File: config.mk
export PLATFORM = asap7
export DESIGN_NAME = mem_port_arbiter
export DESIGN_NICKNAME = d
export VERILOG_FILES = /design/src/rtl/riscv_mem_pkg.sv /design/src/rtl/mem_port_arbiter.sv
export SDC_FILE = /design/constraint.sdc
export NUM_CORES = 1
export LEC_CHECK = 0
export BUFFER_PORTS_ARGS = -buffer_cell BUFx2_ASAP7_75t_R
export CAP_MARGIN = 20
export CELL_PAD_IN_SITES_DETAIL_PLACEMENT = 0
export CELL_PAD_IN_SITES_GLOBAL_PLACEMENT = 2
export CORE_UTILIZATION = 24
export CORNER = WC
export CTS_CLUSTER_DIAMETER = 15
export CTS_CLUSTER_SIZE = 10
export DETAILED_ROUTE_END_ITERATION = 16
export PLACE_DENSITY = 0.8
export SYNTH_ARGS = -nofsm -noshare
export SYNTH_HDL_FRONTEND = slang
export SYNTH_SLANG_ARGS = --single-unit
export TNS_END_PERCENT = 10
File: constraint.sdc
# times in ps, capacitances in fF
create_clock -name clk -period 320 [get_ports clk]
set_clock_uncertainty 20 [all_clocks]
set_input_delay 32 -clock clk [delete_from_list [all_inputs] [get_ports clk]]
set_output_delay 32 -clock clk [all_outputs]
set_load 2 [all_outputs]
File: src/rtl/riscv_mem_pkg.sv
// Shared definitions for the unified memory port arbiter: state encoding and
// default port widths.
package riscv_mem_pkg;

  localparam int MEM_ADDR_W = 32;
  localparam int MEM_DATA_W = 32;
  localparam int STRB_W     = MEM_DATA_W / 8;

  typedef enum logic [1:0] {
    ARB_IDLE  = 2'd0,
    ARB_FETCH = 2'd1,
    ARB_DATA  = 2'd2
  } arb_state_e;

endpackage : riscv_mem_pkg

File: src/rtl/mem_port_arbiter.sv
// Fixed-priority arbiter sharing one memory port between instruction fetch and
// the memory stage; one access in flight, stale fetch responses are dropped.
module mem_port_arbiter
  import riscv_mem_pkg::*;
#(
  parameter int ADDR_W = MEM_ADDR_W,
  parameter int DATA_W = MEM_DATA_W
) (
  input  logic                clk,
  input  logic                rst,
  input  logic                if_req,
  input  logic [ADDR_W-1:0]   if_addr,
  output logic [DATA_W-1:0]   if_rdata,
  output logic                if_valid,
  input  logic                flush_f,
  input  logic                dm_req,
  input  logic                dm_we,
  input  logic [ADDR_W-1:0]   dm_addr,
  input  logic [DATA_W-1:0]   dm_wdata,
  input  logic [DATA_W/8-1:0] dm_wstrb,
  output logic [DATA_W-1:0]   dm_rdata,
  output logic                dm_valid,
  output logic                mem_req,
  output logic                mem_we,
  output logic [ADDR_W-1:0]   mem_addr,
  output logic [DATA_W-1:0]   mem_wdata,
  output logic [DATA_W/8-1:0] mem_wstrb,
  input  logic [DATA_W-1:0]   mem_rdata,
  input  logic                mem_ready,
  output logic                stall_if,
  output logic                stall_mem
);

  localparam int SW = DATA_W / 8;

  arb_state_e      state_q;
  logic            drop_q;
  logic            we_q;
  logic [ADDR_W-1:0] addr_q;
  logic [DATA_W-1:0] wdata_q;
  logic [SW-1:0]     wstrb_q;

  logic fetch_done_s;
  logic data_done_s;

  // Arbitration FSM with the latched request attributes and the stale-fetch flag.
  always_ff @(posedge clk or negedge rst) begin
    if (!rst) begin
      state_q <= ARB_IDLE;
      drop_q  <= 1'b0;
      we_q    <= 1'b0;
      addr_q  <= {ADDR_W{1'b0}};
      wdata_q <= {DATA_W{1'b0}};
      wstrb_q <= {SW{1'b0}};
    end else begin
      case (state_q)
        ARB_IDLE: begin
          // Data is older in program order, so it always wins the port.
          if (dm_req) begin
            state_q <= ARB_DATA;
            we_q    <= dm_we;
            addr_q  <= dm_addr;
            wdata_q <= dm_wdata;
            wstrb_q <= dm_wstrb;
          end else if (if_req && !flush_f) begin
            state_q <= ARB_FETCH;
            drop_q  <= 1'b0;
            we_q    <= 1'b0;
            addr_q  <= if_addr;
            wdata_q <= {DATA_W{1'b0}};
            wstrb_q <= {SW{1'b0}};
          end else begin
            state_q <= ARB_IDLE;
          end
        end
        ARB_FETCH: begin
          if (mem_ready) begin
            state_q <= ARB_IDLE;
          end else if (flush_f) begin
            drop_q <= 1'b1;
          end else begin
            state_q <= ARB_FETCH;
          end
        end
        ARB_DATA: begin
          if (mem_ready) begin
            state_q <= ARB_IDLE;
          end else begin
            state_q <= ARB_DATA;
          end
        end
        default: begin
          state_q <= ARB_IDLE;
        end
      endcase
    end
  end

  // Completion decode; a fetch completing under a redirect is never reported.
  always_comb begin
    data_done_s  = 1'b0;
    fetch_done_s = 1'b0;
    if (state_q == ARB_DATA) begin
      data_done_s = mem_ready;
    end else if (state_q == ARB_FETCH) begin
      fetch_done_s = mem_ready & ~drop_q & ~flush_f;
    end else begin
      data_done_s  = 1'b0;
      fetch_done_s = 1'b0;
    end
  end

  // Memory port attributes come only from the latched request.
  always_comb begin
    mem_req   = (state_q != ARB_IDLE);
    mem_we    = (state_q == ARB_DATA) & we_q;
    mem_addr  = addr_q;
    mem_wdata = wdata_q;
    mem_wstrb = wstrb_q;
  end

  // Response return and stall requests toward the hazard unit.
  always_comb begin
    dm_valid  = data_done_s;
    if_valid  = fetch_done_s;
    dm_rdata  = data_done_s  ? mem_rdata : {DATA_W{1'b0}};
    if_rdata  = fetch_done_s ? mem_rdata : {DATA_W{1'b0}};
    stall_mem = dm_req & ~data_done_s;
    stall_if  = (if_req & ~fetch_done_s) | (dm_req & ~data_done_s);
  end

endmodule : mem_port_arbiter

# ---- Word-level counts from Yosys, hierarchy flattened
# Index checks and enable logic that the tools add are counted.
dict set report word_totals {
  wordCells 54
  n_memories 0
  romBits 0
  ram_bits 0
  inputBits 139
  latch_bits 0
  reg_bits 72
  out_inout_bits 138
}
dict set report classes {
  eq_ne 7
  mux 23
  n_mul 0
  reduce_logical 8
  div_mod_pow 0
  magnitude_cmp 0
  bitwise 10
  n_addsub 0
  shifts 0
}
# operator count
set op_table {}
lappend op_table {{$mux 32} 6}
lappend op_table {{$mux 1} 9}
lappend op_table {{$mux 2} 4}
lappend op_table {{$mux 4} 2}
lappend op_table {{$ne 2x2->1 const B} 4}
lappend op_table {{$pmux 2 s3} 1}
lappend op_table {{$reduce_bool 2->1} 3}
lappend op_table {{$and 1x1->1} 5}
lappend op_table {{$reduce_and 5->1} 1}
lappend op_table {{$not 1->1} 4}
lappend op_table {{$ne 3x3->1 const B} 1}
lappend op_table {{$eq 2x1->1 const B} 1}
lappend op_table {{$eq 2x2->1 const B} 1}
lappend op_table {{$logic_not 2->1} 1}
lappend op_table {{$pmux 1 s2} 1}
lappend op_table {{$reduce_and 2->1} 1}
lappend op_table {{$logic_and 1x1->1} 1}
lappend op_table {{$logic_not 1->1} 1}
lappend op_table {{$or 1x1->1} 1}

# ---- Logic depth before layout (Yosys ltp)
# Gate-level depths: netlist (run 1).
dict set report logic_depth {
  word_depth 8
  mapped_depth 6
  ltp_nobuf 4
}

# ---- Least setup slack after synthesis (run 1)
# No wires, ideal clock.
dict set report synth_timing {
  path_kind {register to register}
  from {reg state_q[0]}
  to {reg addr_q[22] (netlist: mem_addr[22])}
  setup_slack_ps -36.1
  t_arrival_ps 302.2
  stages_incl_launch_ff 6
  synth_period_minus_slack_ps 356.1
  setup_time_ps 34.0
  n_path_buf 2
  required_ps 266.0
  path_cell_list {DFFASRHQNx1 AND2x4 BUFx2 BUFx2 AO21x1 OA21x2}
}
dict set report synth_via {
  elab_chain_len 2
}
# element line
set synth_lines {}
lappend synth_lines {{start: declaration} mem_port_arbiter.sv:36} ;# arb_state_e state_q;
lappend synth_lines {{start signal: assignment} mem_port_arbiter.sv:49} ;# state_q <= ARB_IDLE;
lappend synth_lines {{start signal: assignment} mem_port_arbiter.sv:60} ;# state_q <= ARB_DATA;
lappend synth_lines {{start signal: assignment} mem_port_arbiter.sv:66} ;# state_q <= ARB_FETCH;
lappend synth_lines {{$logic_not 2->1} mem_port_arbiter.sv:56} ;# case (state_q)
lappend synth_lines {{$reduce_and 2->1 (no source line)} -}
lappend synth_lines {{end signal: assignment} mem_port_arbiter.sv:52} ;# addr_q <= {ADDR_W{1'b0}};
lappend synth_lines {{end signal: assignment} mem_port_arbiter.sv:62} ;# addr_q <= dm_addr;
lappend synth_lines {{end signal: assignment} mem_port_arbiter.sv:69} ;# addr_q <= if_addr;
lappend synth_lines {{end: declaration} mem_port_arbiter.sv:39} ;# logic [ADDR_W-1:0] addr_q;
# No other way between the ends.
# A chain may end at the register's enable or synchronous reset.

# ---- Worst setup path after layout (run 1)
dict set report layout_timing {
  from {reg state_q[0]}
  to {out if_rdata[18]}
}
dict set report layout_via {
  elab_chain_len 4
  elab_cells_between_ends 5
  classes_between {eq/ne: 2; mux: 3}
}
# element line
set layout_lines {}
lappend layout_lines {{$eq 2x1->1} mem_port_arbiter.sv:105} ;# end else if (state_q == ARB_FETCH) begin
lappend layout_lines {{$mux 1} mem_port_arbiter.sv:105}
lappend layout_lines {{$mux 1 *} mem_port_arbiter.sv:103} ;# if (state_q == ARB_DATA) begin
lappend layout_lines {{$mux 32 *} mem_port_arbiter.sv:127} ;# if_rdata = fetch_done_s ? mem_rdata : {DATA_W{1'b0}};
lappend layout_lines {{end: declaration} mem_port_arbiter.sv:13} ;# output logic [DATA_W-1:0] if_rdata,
# Mark *: on every way between the ends. The rest lies on a longest branch, timed or not.

==> flow_summary.json, run 1 <==
{
  "status": "finished with violations",
  "violations": "negative setup slack",
  "ys_top_cells_by_area": "DFFASRHQNx1 46%, AND2x2 14%, AO21x1 9.3%, AO32x1 7.2%, INVx1 5.5%",
  "grt_overflow": 0,
  "ir_worst_vdd_v": 0.002438,
  "switching_share": 0.3374,
  "fp.coreArea_sq_um": 246.9,
  "dieArea_sq_um": 317.0,
  "cpMostUsedCell": "BUFx6f",
  "post_drt_wl_per_cell_microns": 1.766,
  "postRouteAntennaNets": 0,
  "yosysTopAreaCell": "DFFASRHQNx1",
  "grt_usage": 0.07305,
  "min_period_ps": 442.1,
  "vias": 6188,
  "drt-pass1-iter-count": 4,
  "die_width_microns": 17.81,
  "portBuffers": 276,
  "synth_top_area_frac": 0.4553,
  "final_hold_viol_count": 0,
  "yosys_warnings": 1,
  "dp_hpwl_microns": 1388,
  "maxCapViolCount": 0,
  "clock-sinks": 72,
  "wl_m3_microns": 910,
  "cts_max_path_buffers": 2,
  "slew_viol_final": 0,
  "nNetsFinal": 1121,
  "worstPathRequired_ps": 268,
  "powerDensity_nw_per_um2": 9218,
  "die_h_microns": 17.81,
  "p_sw_mw": 0.3272,
  "startpoint": "state_q[0]",
  "fmax_mhz": 2262,
  "pwr-share-seq": 0.339,
  "grt_pass1_wl_microns": 3017,
  "htree_levels": 3,
  "worstMarginPinSlew_ps": 142.0,
  "synth_area_per_cell_sq_um": 0.1292,
  "dr_wl_m4_microns": 200,
  "cts_made_buffers": 9,
  "insertion_delay_ps": 91,
  "tns_ps": -9777,
  "intPower_mw": 0.6413,
  "antennaDiodeCount": 0,
  "relSlewSlack": 0.5564,
  "ioPinCount": 277,
  "start_kind": "flip-flop",
  "post-place-ws_ps": -29.18,
  "syn_area_sq_um": 59.95,
  "rows": 58,
  "timing.rr.start": "state_q[0]",
  "start_util": 0.2428,
  "cp_max_fo": 11,
  "hold_class": "in2reg",
  "setup_viol": 140,
  "cts_tree": "done",
  "dr.first_iter.drc_count": 101,
  "final_common_cell": "BUFx2",
  "setup_ws_ps": -122.1,
  "cp-end-kind": "output pin",
  "routed_wl_microns": 1948,
  "rsz0062_at_grt": "yes",
  "power.leakage_nw": 1408,
  "max_stage_delay_ps": 106,
  "synth_seq_cells": 72,
  "cp_cell_sequence": "INVx1 -> AND5x2 -> BUFx6f -> AND2x2 -> BUFx6f",
  "combPwrFrac": 0.500,
  "period_share": 1.381,
  "critPathSlowestCell": "DFFASRHQNx1",
  "netlist-cell-type-count": 23,
  "hold_path.startpoint": "dm_req",
  "place_congestion": 0.5469,
  "syn_inst": 464,
  "layout-drive-gt1-share": 0.6697,
  "m2_length_microns": 726,
  "path_clk_slew_ps": 34,
  "crit_type": "reg2out",
  "clkPwrFrac": 0.161,
  "viasPerCell": 5.610,
  "final_cell_mix": "428 x BUFx2, 88 x AND2x2, 73 x INVx1",
  "worstPathArrival_ps": 390,
  "grt_pass1_vias": 6141,
  "drc": 0,
  "cts_root_buf": "BUFx4",
  "syn2layout_area_growth_pct": 75.51,
  "grt_max_degree": 33,
  "synth_seq_area_share": 0.4553
}
-- cell usage after synthesis --
| cell | count |
|---|---|
| AO32x1 | 37 |
| OR3x1 | 1 |
| BUFx3 | 24 |
| OAI21x1 | 1 |
| AO21x1 | 64 |
| OA21x2 | 32 |
| AND5x1 | 1 |
| NAND2x2 | 1 |
| AND3x1 | 2 |
| BUFx2 | 42 |
| OAI22x1 | 1 |
| BUFx12f | 1 |
| AND2x4 | 1 |
| OR4x1 | 1 |
| AO21x2 | 1 |
| DFFASRHQNx1 | 72 |
| AND2x2 | 97 |
| NAND2x1 | 2 |
| NOR2x1 | 1 |
| TIEHIx1 | 1 |
| INVx1 | 75 |
| BUFx6f | 5 |
| OA211x2 | 1 |
-- repair_timing --
action                     in CTS  in global routing
hold buffers                  180                 24
resized for setup             124                  5
setup buffers                   0                  1
setup endpoints to repair     139                140
pin swaps                      42                  1
cloned                          2                  0
hold endpoints to repair      144                 21
-- power groups by stage --
stage | sequential (mW) | clock [mW] | combinational (mW)
after CTS | 0.329 | 0.161 | 0.485
final | 0.329 | 0.156 | 0.485
after global placement | 0.334 | 0 | 0.438
after floorplan | 0.333 | 0 | 0.328
after global routing | 0.333 | 0.167 | 0.511
after detailed placement | 0.335 | 0 | 0.438
-- final cells by class --
class / instances / area (sq um)
clock buffer: 13 / 1.677
clock inverter: 3 / 0.2479
fill: 1249 / 141.7
inverter: 75 / 3.310
multi-input combinational: 244 / 24.00
sequential: 72 / 27.29
tap: 116 / 3.383
tie: 72 / 3.149
timing repair buffer: 508 / 42.17
-- cell families after synthesis --
logic type             synth area share
other                         0.0007296
AO/OA/AOI/OAI                    0.2279
flip-flops                       0.4553
AND/OR/NAND/NOR                  0.1588
buffers and inverters            0.1573
-- registers in the layout, indices dropped and copies added, names as in the netlist --
signal     cells
state_q        2
mem_addr      32
mem_wdata     32
we_q           1
mem_wstrb      4
drop_q         1
-- critical path, delay by kind of cell (launching register included) --
family / cells / cell delay, ps
buffers and inverters: 3 / 91
and+or+nand+nor: 2 / 100
DFF: 1 / 106
-- final timing paths --
kind | cells after the start | endpoint | slack, ps
min | 3 | mem_wdata[28] | 6
max in group asynchronous | 5 | mem_addr[28] | 197
min in group asynchronous | 5 | mem_addr[12] | 12
max | 5 | if_rdata[18] | -122
max reg2reg | 5 | mem_wdata[21] | -35
min reg2reg | 2 | mem_wdata[10] | 79
-- routing by layer --
layer / vias to the layer above / global-route usage / part of all wire
M1: 2432 / - / -
M2: 3198 / 0.1526 / 0.37
M3: 410 / 0.1454 / 0.47
M4: 148 / 0.03446 / 0.10
M5: 0 / 0.02615 / 0.056
M6: 0 / 0 / 0
M7: - / 0 / 0
-- through the flow --
step	util	std cells	instance area [sq um]	hold WS, ps	total power [mW]
floorplan	-	535	63.55	-16.25	0.6611
global placement	0.3386	880	83.62	33.13	0.7720
detailed placement	0.3386	880	83.62	33.28	0.7736
CTS	0.4176	1078	103.1	-12.58	0.9749
global route	0.4261	1103	105.2	0.2501	1.011
finish	0.4261	1103	105.2	6.215	0.9699
Note: power is estimated with default switching activity, not from simulation.
==> inputs of run 2 (changes only) <==
Settings changed: ABC_AREA set to 1, CORE_UTILIZATION 24 to 25, PLACE_DENSITY 0.8 to 0.81.
==> flow_summary.json, run 2 <==
{
  "final_common_cell": "BUFx2",
  "synth_seq_cells": 72,
  "worstMarginPinSlew_ps": 121.2,
  "min_period_ps": 453.5,
  "maxCapViolCount": 0,
  "worstPathArrival_ps": 402,
  "yosys_warnings": 1,
  "insertion_delay_ps": 96,
  "start_util": 0.2553,
  "yosysTopAreaCell": "DFFASRHQNx1",
  "postRouteAntennaNets": 0,
  "dp_hpwl_microns": 1518,
  "setup_ws_ps": -133.5,
  "slew_viol_final": 0,
  "crit_type": "reg2out",
  "cp_cell_sequence": "BUFx3 -> NOR2x2 -> BUFx6f -> AND3x1 -> BUFx3",
  "drt-pass1-iter-count": 3,
  "powerDensity_nw_per_um2": 8171,
  "grt_usage": 0.07696,
  "cts_max_path_buffers": 2,
  "post_drt_wl_per_cell_microns": 1.758,
  "rows": 58,
  "routed_wl_microns": 2133,
  "syn_inst": 473,
  "critPathSlowestCell": "DFFASRHQNx1",
  "fmax_mhz": 2205,
  "htree_levels": 3,
  "dr.first_iter.drc_count": 111,
  "nNetsFinal": 1231,
  "cts_root_buf": "BUFx4",
  "grt_max_degree": 28,
  "relSlewSlack": 0.6211,
  "worst-path-buf-inv": 3,
  "setup_viol": 141,
  "synth_common_cells": "103 x OAI21x1, 76 x INVx1, 72 x DFFASRHQNx1",
  "cpMostUsedCell": "BUFx3",
  "drc": 0,
  "place_inst": 936,
  "viasPerCell": 5.520,
  "cts_made_buffers": 9,
  "synth_top_area_frac": 0.4299,
  "power.leakage_nw": 1433,
  "ioPinCount": 277,
  "syn_area_sq_um": 63.48,
  "die_width_microns": 17.94,
  "seq_area_sq_um": 27.29,
  "rsz0062_at_grt": "yes",
  "synth-main-ff-cell": "DFFASRHQNx1",
  "ys_top_cells_by_area": "DFFASRHQNx1 43%, OAI21x1 19%, AND2x2 8.8%, AOI21x1 6.2%, NAND2x1 5.6%",
  "grt_overflow": 0,
  "cp-end-kind": "output pin",
  "yosysMostFrequentCell": "OAI21x1",
  "portBuffers": 276,
  "syn2layout_area_growth_pct": 81.74,
  "clock-sinks": 72,
  "final_hold_viol_count": 0,
  "max_stage_delay_ps": 119,
  "synth_seq_area_share": 0.4299,
  "cp_max_fo": 12,
  "fp.coreArea_sq_um": 248.6,
  "worstPathRequired_ps": 268,
  "grt_pass1_vias": 6260,
  "netlist-cell-type-count": 20,
  "final_cell_mix": "414 x BUFx2, 130 x BUFx3, 103 x OAI21x1",
  "layout.cells.non_filler": 1213,
  "path_clk_slew_ps": 42,
  "post-place-ws_ps": -34.60,
  "vias": 6696,
  "timing.hold.ws_ps": 7.265,
  "layout-drive-gt1-share": 0.6308,
  "period_share": 1.417,
  "start_kind": "flip-flop",
  "ir_worst_vdd_v": 0.003332,
  "cts_tree": "done",
  "status": "finished with violations",
  "violations": "negative setup slack",
  "place_congestion": 0.5439,
  "multiInputGateArea_sq_um": 29.80,
  "antennaDiodeCount": 0,
  "grt_pass1_wl_microns": 3181,
  "synth_area_per_cell_sq_um": 0.1342,
  "dieArea_sq_um": 321.7,
  "die_h_microns": 17.94,
  "fill_cells": 1341,
  "crit_family": "flip-flops",
  "hold_class": "in2async",
  "async_flop_share": 1.000
}
## run 2: worst paths after layout
| kind | slack, ps | cells past startpoint | endpoint | start |
|---|---|---|---|---|
| max in group asynchronous | 209 | 5 | mem_addr[18] | rst |
| setup / recovery | -134 | 5 | dm_rdata[19] | state_q[1] |
| min in group clk | 7 | 4 | state_q[0] | mem_ready |
| hold reg to reg | 61 | 1 | mem_wdata[1] | mem_wdata[1] |
| hold / removal | 7 | 5 | mem_addr[15] | rst |
| setup reg to reg | -72 | 8 | mem_addr[0] | state_q[1] |
## run 2: logic make-up after synthesis
kind of cell	Yosys count	share of synthesized area
buf+inv	112	0.1054
simple gates	148	0.2072
other cells	1	0.0006890
compound gates	140	0.2568
flops	72	0.4299
## run 2: power by group
group | leakage [nW] | internal (mW) | switching (mW)
registers | 163 | 0.271 | 0.0401
logic | 1240 | 0.236 | 0.249
clock network | 28.5 | 0.0523 | 0.0936
## run 2: stage by stage
step,setup TNS (ps),total power [mW],cell area (sq um),utilization
detailed placement,-3254,0.7095,90.57,0.3643
global route,-15737,0.9861,115.4,0.4641
CTS,-11019,0.8968,107.9,0.4340
global placement,-2797,0.7084,90.57,0.3643
floorplan,-4410,0.5622,66.66,-
finish,-13353,0.9427,115.4,0.4641
## run 2: timing repair
item / CTS / global route
endpoints found under the setup margin: 143 / 209
hold buffers: 192 / 56
endpoints found under the hold margin: 143 / 56
setup buffers: 2 / 8
gates resized for setup: 56 / 140
gates cloned: 0 / 3
pin swaps: 50 / 22
## run 2: area by class of cell
class                   instances  area share
repair buffers                571      0.3978
multi-input cells             288      0.2583
flip-flops and latches         72      0.2366
inverters                      78     0.03412
well taps                     116     0.02932
tie cells                      72     0.02730
clock inverters                 7    0.008593
clock buffers                   9    0.007962
## run 2: metal layers
metal  part of all wire  up-vias  routed length, microns  GRT usage
M7                    0        -                       0          0
M6                    0        0                       0          0
M5                0.067        0                     143    0.02846
M4                 0.11      183                     237    0.04185
M3                 0.47      442                    1007     0.1469
M2                 0.35     3419                     745     0.1625
M1                    -     2652                       -          -
## run 2: tightest hold or removal path, delay by kind of cell
| kind | cells | cell delay, ps |
|---|---|---|
| buffers and inverters | 5 | 141 |
==> inputs of run 3 (changes only) <==
Settings changed: ABC_AREA 1 to unset, CORE_ASPECT_RATIO set to 0.5, CORE_UTILIZATION 25 to 24, PLACE_DENSITY 0.81 to 0.8.
==> flow_summary.json, run 3 (synthesis results as in run 1) <==
{
  "status": "finished with violations",
  "violations": "negative setup slack",
  "layout-drive-gt1-share": 0.6353,
  "powerDensity_nw_per_um2": 10210,
  "post_drt_wl_per_cell_microns": 2.003,
  "drc": 0,
  "timing.hold.ws_ps": 2.338,
  "place_inst": 845,
  "period_share": 1.321,
  "maxCapViolCount": 0,
  "tns_ps": -8243,
  "rsz0062_at_grt": "yes",
  "layout.cells.non_filler": 976,
  "worst-path-buf-inv": 3,
  "fmax_mhz": 2366,
  "htree_levels": 3,
  "crit_cells": 5,
  "place_congestion": 0.5621,
  "grt_pass1_vias": 5981,
  "critPathSlowestCell": "DFFASRHQNx1",
  "setup_viol": 140,
  "slew_viol_final": 0,
  "worst_r2r_path_depth": 5,
  "crit_type": "reg2out",
  "min_period_ps": 422.7,
  "seq_area_sq_um": 27.29,
  "postRouteAntennaNets": 0,
  "routed_wl_microns": 1955,
  "cts_tree": "done",
  "fp.coreArea_sq_um": 246.9,
  "viasPerCell": 6.108,
  "setup_ws_ps": -102.7,
  "grt_overflow": 0,
  "insertion_delay_ps": 76,
  "grt_usage": 0.07332,
  "dp_hpwl_microns": 1485,
  "antennaDiodeCount": 0,
  "worstPathArrival_ps": 371,
  "cts_made_buffers": 9,
  "clock-sinks": 72,
  "syn2layout_area_growth_pct": 60.63,
  "worstMarginPinSlew_ps": 125.8,
  "die_h_microns": 13.18,
  "grt_pass1_wl_microns": 2968,
  "cts_root_buf": "BUFx8",
  "cts_max_path_buffers": 2,
  "post-place-ws_ps": -31.41,
  "final_common_cell": "BUFx2",
  "fill_cells": 1268,
  "power.total_mw": 0.9834,
  "drt-pass1-iter-count": 4,
  "ioPinCount": 277,
  "cp_cell_sequence": "INVx2 -> AND3x2 -> BUFx6f -> AND2x2 -> BUFx2",
  "start_util": 0.2428,
  "hold_class": "in2reg",
  "cp_max_fo": 18,
  "portBuffers": 276,
  "nNetsFinal": 1028,
  "vias": 5961,
  "max_stage_delay_ps": 113,
  "cp-end-kind": "output pin",
  "ir_worst_vdd_v": 0.003647,
  "final_cell_mix": "361 x BUFx2, 90 x AND2x2, 73 x INVx1",
  "rows": 41,
  "multiInputGateArea_sq_um": 23.78,
  "die_width_microns": 24.35,
  "power.leakage_nw": 1250,
  "final_hold_viol_count": 0,
  "relSlewSlack": 0.6070,
  "worstPathRequired_ps": 268,
  "grt_max_degree": 39,
  "start_kind": "flip-flop",
  "path_clk_slew_ps": 24,
  "crit_family": "flip-flops",
  "dieArea_sq_um": 320.8,
  "hold_depth": 3,
  "dr.first_iter.drc_count": 132
}
==> run 3: area by class of cell <==
| class | count | area share |
|---|---|---|
| clock buffers | 12 | 0.02241 |
| well taps | 82 | 0.02483 |
| inverters | 75 | 0.03437 |
| multi-input cells | 244 | 0.2469 |
| tie cells | 72 | 0.03270 |
| flip-flops and latches | 72 | 0.2834 |
| clock inverters | 4 | 0.004239 |
| repair buffers | 415 | 0.3511 |
==> run 3: final timing paths <==
check	from	to	slack, ps
worst max-delay path	state_q[1]	dm_rdata[30]	-103
worst min-delay path	mem_ready	state_q[1]	2
worst max register to register	state_q[0]	mem_wdata[19]	-33
worst min register to register	we_q	we_q	79
max in group asynchronous	rst	we_q	218
min in group asynchronous	rst	mem_addr[23]	10
==> run 3: worst register-to-register path, stage delays in order (launching register included) <==
cell and delay (ps):
DFFASRHQNx1 99, BUFx2 41, AND2x4 35, NAND2x2 30, BUFx12f 43, AO32x1 56
==> run 3: metrics by stage <==
step	cell area (sq um)	util
floorplan	63.55	-
global placement	82.46	0.3340
detailed placement	82.46	0.3340
CTS	95.97	0.3887
global route	96.30	0.3901
finish	96.30	0.3901
==> run 3: power by group <==
| part | leakage (nW) | switching [mW] | total, mW | internal, mW |
|---|---|---|---|---|
| Sequential | 174 | 0.0220 | 0.330 | 0.308 |
| Clock | 48.6 | 0.0846 | 0.194 | 0.110 |
| Combinational | 1030 | 0.225 | 0.459 | 0.234 |
==> run 3: timing repair <==
item / 4_1_cts / 5_1_grt
endpoints found under the hold margin: 81 / 1
setup buffers: 1 / 0
resized for setup: 74 / 6
setup endpoints to repair: 139 / 141
cloned: 2 / 0
pin swaps: 6 / 4
hold buffers: 111 / 1
==> run 3: per-layer routing <==
layer | up-vias | track usage | wire length (microns)
M7 | - | 0 | 0
M6 | 0 | 0 | 0
M5 | 2 | 0.05437 | 241
M4 | 247 | 0.02620 | 153
M3 | 438 | 0.1493 | 939
M2 | 3028 | 0.1324 | 620
M1 | 2246 | - | -
